[config.mk]
export PLATFORM = ihp-sg13g2
export DESIGN_NAME = piso_serializer
export DESIGN_NICKNAME = d
export VERILOG_FILES = /design/src/rtl/piso_pkg.sv /design/src/rtl/piso_shift_reg.sv /design/src/rtl/piso_serializer.sv
export SDC_FILE = /design/constraint.sdc
export NUM_CORES = 1
export LEC_CHECK = 0
export BUFFER_PORTS_ARGS = -buffer_cell sg13g2_buf_2
export CORE_AREA = 20 20 83 86
export CTS_CLUSTER_DIAMETER = 30
export DETAILED_ROUTE_END_ITERATION = 8
export DIE_AREA = 0 0 103 106
export PLACE_DENSITY = 0.63
export SETUP_SLACK_MARGIN = 0.3
export SYNTH_ARGS = -nofsm -noshare
export SYNTH_HDL_FRONTEND = slang
export SYNTH_HIERARCHICAL = 1
export SYNTH_SLANG_ARGS = --single-unit
[constraint.sdc]
create_clock -name clk -period 1.55 [get_ports clk]
set_input_delay 0.31 -clock clk [delete_from_list [all_inputs] [get_ports clk]]
set_output_delay 0.31 -clock clk [all_outputs]
set_load 0.01 [all_outputs]
[src/rtl/piso_pkg.sv]
// Shared types and helpers for the parallel-in/serial-out transmitter.
// Holds the FSM state type and the bit-counter width calculation.
package piso_pkg;

  typedef enum logic {
    IDLE  = 1'b0,
    SHIFT = 1'b1
  } piso_state_t;

  // Counter must hold FRAME_LEN-1, which reaches WIDTH when a parity slot exists.
  function automatic int cnt_width(input int width);
    return $clog2(width + 1);
  endfunction

endpackage

[src/rtl/piso_shift_reg.sv]
// WIDTH-bit loadable shift register; sout is the bit currently on the wire.
// Zeros are shifted in so the output settles to 0 once a word has drained.
module piso_shift_reg #(
  parameter int WIDTH     = 8,
  parameter bit MSB_FIRST = 1'b1
) (
  input  logic             clk,
  input  logic             reset,
  input  logic             load,
  input  logic             shift,
  input  logic [WIDTH-1:0] din,
  output logic             sout
);

  logic [WIDTH-1:0] data_reg;
  logic [WIDTH-1:0] shifted;

  genvar gi;
  generate
    for (gi = 0; gi < WIDTH; gi++) begin : g_bit
      if (MSB_FIRST) begin : g_msb
        if (gi == 0) begin : g_fill
          assign shifted[gi] = 1'b0;
        end else begin : g_pass
          assign shifted[gi] = data_reg[gi-1];
        end
      end else begin : g_lsb
        if (gi == WIDTH - 1) begin : g_fill
          assign shifted[gi] = 1'b0;
        end else begin : g_pass
          assign shifted[gi] = data_reg[gi+1];
        end
      end
    end

    if (MSB_FIRST) begin : g_out_msb
      assign sout = data_reg[WIDTH-1];
    end else begin : g_out_lsb
      assign sout = data_reg[0];
    end
  endgenerate

  always_ff @(posedge clk) begin
    if (reset) begin
      data_reg <= '0;
    end else if (load) begin
      data_reg <= din;
    end else if (shift) begin
      data_reg <= shifted;
    end
  end

endmodule

[src/rtl/piso_serializer.sv]
// Parallel-in/serial-out transmitter with valid/ready load and gapless reload.
// Optional even-parity slot after the data bits when PISO_PARITY_EN is defined.
module piso_serializer
  import piso_pkg::*;
#(
  parameter int WIDTH     = 8,
  parameter bit MSB_FIRST = 1'b1
) (
  input  logic             clk,
  input  logic             reset,
  input  logic             load_valid,
  input  logic [WIDTH-1:0] load_data,
  output logic             load_ready,
  output logic             serial_out,
  output logic             frame,
  output logic             busy
);

  localparam int CNT_W = cnt_width(WIDTH);
`ifdef PISO_PARITY_EN
  localparam int FRAME_LEN = WIDTH + 1;
`else
  localparam int FRAME_LEN = WIDTH;
`endif
  localparam logic [CNT_W-1:0] LAST_CNT = CNT_W'(FRAME_LEN - 1);

  piso_state_t      state_reg, state_next;
  logic [CNT_W-1:0] cnt_reg, cnt_next;
  logic             last_bit;
  logic             xfer;
  logic             shift_en;
  logic             data_bit;

  assign last_bit   = (state_reg == SHIFT) && (cnt_reg == LAST_CNT);
  assign load_ready = (state_reg == IDLE) || last_bit;
  assign xfer       = load_valid && load_ready && !reset;
  // A reload on the last bit time replaces the shift, keeping the frame gapless.
  assign shift_en   = (state_reg == SHIFT) && !xfer;
  assign busy       = (state_reg == SHIFT);
  assign frame      = (state_reg == SHIFT);

  always_comb begin
    state_next = state_reg;
    cnt_next   = cnt_reg;
    if (xfer) begin
      state_next = SHIFT;
      cnt_next   = '0;
    end else if (state_reg == SHIFT) begin
      if (last_bit) begin
        state_next = IDLE;
        cnt_next   = '0;
      end else begin
        cnt_next = cnt_reg + CNT_W'(1);
      end
    end
  end

  always_ff @(posedge clk) begin
    if (reset) begin
      state_reg <= IDLE;
      cnt_reg   <= '0;
    end else begin
      state_reg <= state_next;
      cnt_reg   <= cnt_next;
    end
  end

  piso_shift_reg #(
    .WIDTH    (WIDTH),
    .MSB_FIRST(MSB_FIRST)
  ) u_shift_reg (
    .clk  (clk),
    .reset(reset),
    .load (xfer),
    .shift(shift_en),
    .din  (load_data),
    .sout (data_bit)
  );

`ifdef PISO_PARITY_EN
  logic parity_reg;
  logic parity_slot;

  always_ff @(posedge clk) begin
    if (reset) begin
      parity_reg <= 1'b0;
    end else if (xfer) begin
      parity_reg <= ^load_data;
    end
  end

  // The data register has drained to zero by the parity slot, so OR-ing is safe.
  assign parity_slot = (state_reg == SHIFT) && (cnt_reg == CNT_W'(WIDTH));
  assign serial_out  = data_bit | (parity_slot & parity_reg);
`else
  assign serial_out = data_bit;
`endif

endmodule

==> out/qor.csv, run 1 <==
metric,value,unit
status,"finished, final reports clean",
leakage,140.3,nW
initial core utilization,34.47,%
Final Power,0.6639,mW
Layout Utilization,41.63,%
Filler cells,250,
Yosys top cell by area,dfrbpq_1,
cells along the critical path,nand3_1 > o21ai_1 > buf_2,
DR WL/cell,19.22,um
Routed Antenna Nets,0,
fmax,866.3,MHz
via count,586,
most area-consuming cells after synthesis,"dfrbpq_1 49%, mux2_1 11%, nand2b_1 6.3%, nor2_1 6.1%, o21ai_1 5.6%",
register bit total from synthesis,13,
"commonest non-fill, non-tap cells in the layout","18 x buf_2, 13 x tiehi, 12 x buf_1",
RSZ-0062 raised after global routing,true,
fin crit period,1.154,ns
Die Width,103,um
vias in the first global route,600,
worst-skew pair later-pin latency,0.17,ns
VDD IR max,2899,uV
Vias/cell,5.140,
Remaining DRCs,0,
max-fanout violation count,0,
max reg flops,8,
period utilization,74.47,%
Final Instance Count excl. Fillers,114,
routability cong.,0.4579,
Core Area,3774,sq um
Setup Total Neg Slack,0,ns
total CTS buffers,3,
Slew HR,91.56,%
worst slew pin tran,0.2116,ns
dpl cells,102,
CTS H-Tree Depth,1,
Crit Path Max Fanout,5,
Clock Path Buffers,2,
GRT Util Overall,2.861,%
WP data arrival,0.84,ns
ant diodes,0,
die area,10920,sq um
Ys Warns,4,
Slew Limit Fails,0,
# setup viols final,0,
clk sinks,13,
clk slew on worst S/H paths,0.08,ns
type of origin of the critical path,register,
Hold WC Path Type,register to register,
CP max stage cell,dfrbpq_2,
crit-path max cell delay,0.23,ns
total routed wirelength,2191,um
Worst EP required,1.24,ns
Crit Path Category,register to output port,
Final Hold Fails,0,
DIE HEIGHT,106,um
share of layout cells above drive strength 1,20.18,%
row count,16,
setup clock skew after layout,0.002827,ns
Iter 0 DRT Violations,48,
"Seq/Total Area, Yosys",48.96,%
first-pass GRT wire length,3456,um
maxcap violations,0,
Worst path top cell family by delay,flip-flops,
1st-pass router iterations,4,
Gate Count Post-Synth,76,
root buffer cell,buf_2,
Worst Setup End Kind,output port,
Netlist cell types,21,
share of the synthesized area in the top cell type,48.96,%
count of input and output buffers,14,
GR Overflow Total,0,
I/O pin count,15,
"commonest non-fill, non-tap cell in the layout",buf_2,
syn_area_per_cell,17.12,sq um
PwrDens,422.5,nW/um^2
area growth from synthesis to layout,20.78,%
Hold Buf Count CTS,0,
CTS tree,built,
initial antenna violation count,0,
synthesized cell area,1301,sq um
largest net degree at the start of global routing,9,
tap cells,0,
post-DP HPWL,1670,um
final-stage net count,126,
Worst Path Buf+Inv,1,
## per-stage QoR
step	instance area (sq um)	hold WS (ns)	setup WS, ns
6_report	1571	0.3085	0.3957
5_1_grt	1571	0.3187	0.2923
4_1_cts	1510	0.3049	0.3195
3_5_place_dp	1468	0.2833	0.1832
3_3_place_gp	1468	0.2821	0.2068
2_1_floorplan	1381	0.2644	0.4488
## Yosys cell counts (all sizes together)
cell and number:
a21oi 4, nand2 2, buf 4, nand3b 2, mux2 8, nor4 1, nor2b 3, tiehi 2
a22oi 2, inv 3, nor2 11, xor2 1, o21ai 8, nand3 1, dfrbpq 13, and2 1
nand2b 9, nor3 1
## repair_timing
item	in CTS	in global routing
setup endpoints to repair	4	9
setup buffers	1	7
pin swaps	1	3
gates resized for setup	1	5
hold endpoints to repair	0	0
## tightest hold or removal path, cell delays in order (launching register included)
cell,delay [ns]
dfrbpq_1,0.21
inv_1,0.04
nor3_1,0.04
## logic make-up after synthesis
kind of cell    share of synthesized area [%]
simple gates                            20.50
compound gates                          10.04
flops                                   48.96
mux                                     11.16
buf+inv                                 7.113
other cells                             1.116
xor+xnor                                1.116
## area by class of cell
class	instances	area [sq um]	share of cell area, %
clock buffer	3	27.22	1.732
timing repair buffer	27	223.2	14.20
tie	13	94.35	6.005
clock inverter	1	5.443	0.3464
multi-input combinational	54	562.5	35.80
inverter	3	16.33	1.039
sequential	13	642.3	40.88
## report_power, final
| part | internal, mW | total, mW | switching [mW] |
|---|---|---|---|
| logic | 0.0412 | 0.0766 | 0.0354 |
| registers | 0.470 | 0.477 | 0.00675 |
| clock network | 0.0409 | 0.110 | 0.0690 |
| total | 0.553 | 0.664 | 0.111 |
## metal layers
metal,vias to the layer above,global-route usage [%],routed length (um)
Metal4,0,0,48
Metal5,-,0,0
Metal1,325,-,-
Metal2,248,8.414,1308
Metal3,13,3.752,835
## final timing paths
| check | cells after the start | slack (ns) | to | from |
|---|---|---|---|---|
| max reg2reg | 7 | 0.43 | u_shift_reg/data_reg[0]$_SDFFE_PP0P_ | cnt_reg[0]$_SDFFE_PP0P_ |
| min reg2reg | 2 | 0.31 | cnt_reg[3]$_SDFFE_PP0P_ | cnt_reg[3]$_SDFFE_PP0P_ |
| max | 3 | 0.40 | load_ready | cnt_reg[0]$_SDFFE_PP0P_ |
| min | 2 | 0.31 | cnt_reg[3]$_SDFFE_PP0P_ | cnt_reg[3]$_SDFFE_PP0P_ |
Power figures use the tool's default switching activity.
==> inputs of run 2 (changes only) <==
Clock period 1.55 ns to 1.1 ns, I/O delays scaled along.
==> run 2 against run 1 <==
Net effect: clock skew is 0.0017 ns higher; the run now ends with negative setup slack unresolved; via count is 2.2% lower; critical path depth is 4 higher; largest cell class unchanged.
==> out/qor.csv, run 2 (synthesized netlist as in run 1, its figures left out) <==
metric,value,unit,change
cells along the critical path,nand3_1 > buf_2 > nor4_2 > nor2b_2 > mux2_1 > o21ai_1 > nor2_1,,
Worst Setup End Kind,register,,
clk slew on worst S/H paths,0.08,ns,about the same
first-pass GRT wire length,3621,um,+4.8%
root buffer cell,buf_2,,
failing checks,negative setup slack,,
CTS tree,built,,
Hold WC Path Type,primary input to register,,
Iter 0 DRT Violations,19,,-60%
routed wl Metal4,44,um,-8.3%
Die Width,103,um,unchanged
clk sinks,13,,unchanged
Core Area,3774,sq um,unchanged
initial core utilization,34.47,%,unchanged
"commonest non-fill, non-tap cell in the layout",buf_2,,
CP max stage cell,dfrbpq_2,,
tap cells,0,,unchanged
Setup Total Neg Slack,-0.001144,ns,-0.001144 ns
Worst path top cell family by delay,simple AND/OR/NAND/NOR gates,,
count of input and output buffers,14,,unchanged
Vias/cell,4.897,,-4.7%
maxcap violations,0,,unchanged
worst-skew pair later-pin latency,0.17,ns,about the same
Metal3 WL,758,um,-9.2%
largest net degree at the start of global routing,9,,unchanged
WP data arrival,1.16,ns,+0.32 ns
crit-path max cell delay,0.20,ns,-0.03 ns
Crit Path Max Fanout,8,,+3
routability cong.,0.4588,,+0.20%
leakage,140.4,nW,about the same
Worst EP required,1.16,ns,-0.08 ns
Slew HR,91.94,%,+0.38 points
GR Overflow Total,0,,unchanged
Final Hold Fails,0,,unchanged
Clock Path Buffers,2,,unchanged
1st-pass router iterations,4,,unchanged
post-DP HPWL,1688,um,+1.1%
worst slew pin tran,0.2021,ns,-0.009497 ns
share of layout cells above drive strength 1,23.93,%,+3.8 points
ant diodes,0,,unchanged
PwrDens,578.7,nW/um^2,+37%
CTS H-Tree Depth,1,,unchanged
type of origin of the critical path,register,,
Remaining DRCs,0,,unchanged
vias in the first global route,610,,+1.7%
period utilization,100.1,%,
Worst Path Buf+Inv,1,,unchanged
GRT Util Overall,3.044,%,+0.18 points
RSZ-0062 raised after global routing,true,,
Filler cells,241,,-3.6%
"commonest non-fill, non-tap cells in the layout","20 x buf_2, 13 x tiehi, 12 x buf_1",,
fmax,908.1,MHz,
post-layout worst setup margin,-0.001144,ns,-0.3968 ns
die area,10920,sq um,unchanged
# setup viols final,1,,+1
DIE HEIGHT,106,um,unchanged
Routed Antenna Nets,0,,unchanged
Layout Utilization,43.17,%,+1.5 points
total routed wirelength,2217,um,+1.2%
total CTS buffers,3,,unchanged
via count,573,,-2.2%
fin crit period,1.101,ns,
setup clock skew after layout,0.004562,ns,+0.001734 ns
Hold Buf Count CTS,0,,unchanged
row count,16,,unchanged
initial antenna violation count,0,,unchanged
final-stage net count,129,,+2.4%
max reg flops,8,,unchanged
max-fanout violation count,0,,unchanged
Slew Limit Fails,0,,unchanged
Crit Path Category,register to register,,
DR WL/cell,18.95,um,-1.4%
I/O pin count,15,,unchanged
status,"finished, violations left",,
area growth from synthesis to layout,25.24,%,
Metal2 Wirelength,1415,um,+8.2%
VDD IR max,5446,uV,+88%
## run 2: changes by cell type in the layout (fill, tap and decap cells not counted)
cell     previous run  this run
buf_2              18        20
a21oi_2             0         1
a21oi_1             4         3
buf_8               0         1
nor4_2              0         1
nor4_1              1         0
## run 2: what timing repair did
action / in CTS / in global routing
setup endpoints to repair: 12 / 13
pin swaps: 3 / 2
setup buffers: 5 / 0
resized for setup: 2 / 2
endpoints found under the hold margin: 0 / 0
## run 2: path summary, 6_finish.rpt
| path | from | slack (ns) | depth (start not counted) | endpoint |
|---|---|---|---|---|
| setup / recovery | cnt_reg[1]$_SDFFE_PP0P_ | -0.001 | 7 | u_shift_reg/data_reg[3]$_SDFFE_PP0P_ |
| hold / removal | load_valid | 0.24 | 4 | cnt_reg[3]$_SDFFE_PP0P_ |
| setup reg to reg | cnt_reg[1]$_SDFFE_PP0P_ | -0.001 | 7 | u_shift_reg/data_reg[3]$_SDFFE_PP0P_ |
| hold reg to reg | cnt_reg[3]$_SDFFE_PP0P_ | 0.33 | 2 | cnt_reg[3]$_SDFFE_PP0P_ |
## run 2: routing by layer
layer,GRT usage (%),up-vias,part of all wire [%]
Metal2,9.241,235,64
Metal4,0,0,2.0
Metal3,3.785,6,34
Metal5,0,-,0
Metal1,-,332,-
## run 2: final cells by class
class | instances | area [sq um] | share of cell area (%)
Inverter | 3 | 16.33 | 1.002
Clock buffer | 3 | 27.22 | 1.670
Multi-Input combinational cell | 54 | 578.8 | 35.52
Clock inverter | 1 | 5.443 | 0.3341
Tie cell | 13 | 94.35 | 5.791
Timing Repair Buffer | 30 | 264.9 | 16.26
Sequential cell | 13 | 642.3 | 39.42
## run 2: power breakdown
part	internal, mW	switching [mW]	total, mW
sequential	0.663	0.00832	0.671
combinational	0.0626	0.0523	0.115
clock	0.0577	0.0990	0.157
## run 2: through the flow
stage	worst slack (ns)	area, sq um	hold slack [ns]	std cells	power [mW]
final	-0.001144	1629	0.2364	117	0.9429
after global routing	-0.08635	1629	0.2299	117	0.9805
after CTS	0.03000	1622	0.2302	117	0.9503
after detailed placement	0.009365	1540	0.2848	108	0.7959
after global placement	0.03140	1540	0.2760	108	0.7939
after floorplan	0.06851	1401	0.2639	87	0.7667
## run 2: worst register-to-register path: stages (launching register included)
cell and delay [ns]:
dfrbpq_2 0.20, nand3_1 0.12, buf_2 0.12, nor4_2 0.11, nor2b_2 0.13, mux2_1 0.15
o21ai_1 0.11, nor2_1 0.04
==> inputs of run 3 (changes only) <==
Settings changed: SETUP_SLACK_MARGIN 0.3 to default.
==> run 3 against run 2 <==
Net effect: the flow now finishes without violations; critical endpoint is now load_ready; die area did not move; critical path depth fell by 3; fmax rose by 2.6%; worst hold slack better by 0.0021 ns; clock power barely moved; cell area rose by 0.89%; global-route usage down 0.17 points; core utilization is 0.38 points higher.
==> out/qor.csv, run 3 (synthesized netlist as in run 1, its figures left out) <==
metric,value,unit,change
Remaining DRCs,0,,unchanged
tap cells,0,,unchanged
GRT Util Overall,2.871,%,-0.17 points
type of origin of the critical path,register,,
Filler cells,251,,+4.1%
first-pass GRT wire length,3427,um,-5.4%
GR Overflow Total,0,,unchanged
vias in the first global route,575,,-5.7%
via count,562,,-1.9%
Slew HR,94.92,%,+3.0 points
Setup Total Neg Slack,0,ns,+0.001144 ns
1st-pass router iterations,3,,-1
Hold WC Path Type,primary input to register,,
max reg flops,8,,unchanged
I/O pin count,15,,unchanged
# setup viols final,0,,-1
CTS tree,built,,
"commonest non-fill, non-tap cell in the layout",buf_2,,
Core Area,3774,sq um,unchanged
total routed wirelength,2148,um,-3.1%
dpl cells,106,,-1.9%
Hold Buf Count CTS,0,,unchanged
Hold Slack,0.2385,ns,+0.002123 ns
max-fanout violation count,0,,unchanged
setup clock skew after layout,0.002988,ns,-0.001574 ns
pre-CTS setup slack,0.05917,ns,+0.04981 ns
Crit Path Category,register to output port,,
initial core utilization,34.47,%,unchanged
routability cong.,0.4576,,-0.26%
Iter 0 DRT Violations,16,,-3
post-layout worst setup margin,0.02711,ns,+0.02825 ns
DIE HEIGHT,106,um,unchanged
root buffer cell,buf_2,,
Clock Path Buffers,2,,unchanged
final-stage net count,127,,-1.6%
VDD IR max,2036,uV,-63%
CP max stage cell,dfrbpq_2,,
Worst Setup End Kind,output port,,
status,"finished, final reports clean",,
row count,16,,unchanged
worst slew pin tran,0.1274,ns,-0.07476 ns
initial antenna violation count,0,,unchanged
Slew Limit Fails,0,,unchanged
RSZ-0062 raised after global routing,true,,
clk sinks,13,,unchanged
period utilization,97.54,%,-2.6 points
Worst EP required,0.88,ns,-0.28 ns
maxcap violations,0,,unchanged
DR WL/cell,18.68,um,-1.4%
total CTS buffers,3,,unchanged
WP data arrival,0.85,ns,-0.31 ns
share of layout cells above drive strength 1,23.48,%,-0.45 points
fmax,932.1,MHz,+2.6%
largest net degree at the start of global routing,9,,unchanged
Worst Path Buf+Inv,2,,+1
leakage,137.3,nW,-2.2%
CTS H-Tree Depth,1,,unchanged
PwrDens,578.4,nW/um^2,about the same
area growth from synthesis to layout,26.36,%,
Final Hold Fails,0,,unchanged
Die Width,103,um,unchanged
ant diodes,0,,unchanged
post-DP HPWL,1681,um,-0.42%
Crit Path Max Fanout,4,,-4
worst-skew pair later-pin latency,0.17,ns,about the same
Vias/cell,4.887,,-0.21%
count of input and output buffers,14,,unchanged
clk slew on worst S/H paths,0.08,ns,about the same
die area,10920,sq um,unchanged
Final Instance Count excl. Fillers,115,,-1.7%
cells along the critical path,nand3_1 > o21ai_1 > buf_2 > buf_8,,
crit-path max cell delay,0.22,ns,+0.02 ns
fin crit period,1.073,ns,-0.02825 ns
Routed Antenna Nets,0,,unchanged
"commonest non-fill, non-tap cells in the layout","17 x buf_2, 13 x tiehi, 11 x nor2_1",,
Worst path top cell family by delay,flip-flops,,
==> run 3: final cells by class <==
type                            instances  area (sq um)  share of cell area [%]
Sequential cell                        13         642.3                   39.07
Clock buffer                            3         27.22                   1.656
Clock inverter                          1         5.443                  0.3311
Inverter                                3         16.33                  0.9934
Timing Repair Buffer                   28         284.9                   17.33
Multi-Input combinational cell         54         573.4                   34.88
Tie cell                               13         94.35                   5.740
==> run 3: layer usage <==
metal / wire length, um / GRT usage [%]
Metal2: 1409 / 8.782
Metal5: 0 / 0
Metal4: 10 / 0
Metal3: 728 / 3.522
==> run 3: per-stage QoR <==
stage / utilization (%) / instance area, sq um / total power, mW
final: 43.56 / 1644 / 0.9509
after global routing: 43.56 / 1644 / 0.9870
after CTS: 41.39 / 1562 / 0.9441
after detailed placement: 40.29 / 1520 / 0.7944
after global placement: 40.29 / 1520 / 0.7922
after floorplan: - / 1383 / 0.7626
==> run 3: timing repair <==
item	CTS	global route
setup endpoints to repair	1	9
gates cloned	0	0
pin swaps	2	2
setup buffers	1	4
gates resized for setup	1	8
==> run 3: worst paths after layout <==
path / start / end / slack, ns / cells after the start
min: load_valid / cnt_reg[3]$_SDFFE_PP0P_ / 0.24 / 4
max: cnt_reg[1]$_SDFFE_PP0P_ / load_ready / 0.03 / 4
max reg2reg: cnt_reg[1]$_SDFFE_PP0P_ / u_shift_reg/data_reg[3]$_SDFFE_PP0P_ / 0.03 / 8
min reg2reg: cnt_reg[3]$_SDFFE_PP0P_ / cnt_reg[3]$_SDFFE_PP0P_ / 0.32 / 2
==> run 3: tightest hold or removal path, cell delays in order <==
cell and delay [ns]:
buf_2 0.06, nor2_1 0.03, a21oi_1 0.04, nor3_1 0.04
==> run 3: power breakdown <==
part	internal (mW)	total [mW]	switching, mW
Sequential	0.662	0.672	0.00957
Clock	0.0578	0.158	0.0999
Combinational	0.0695	0.121	0.0516
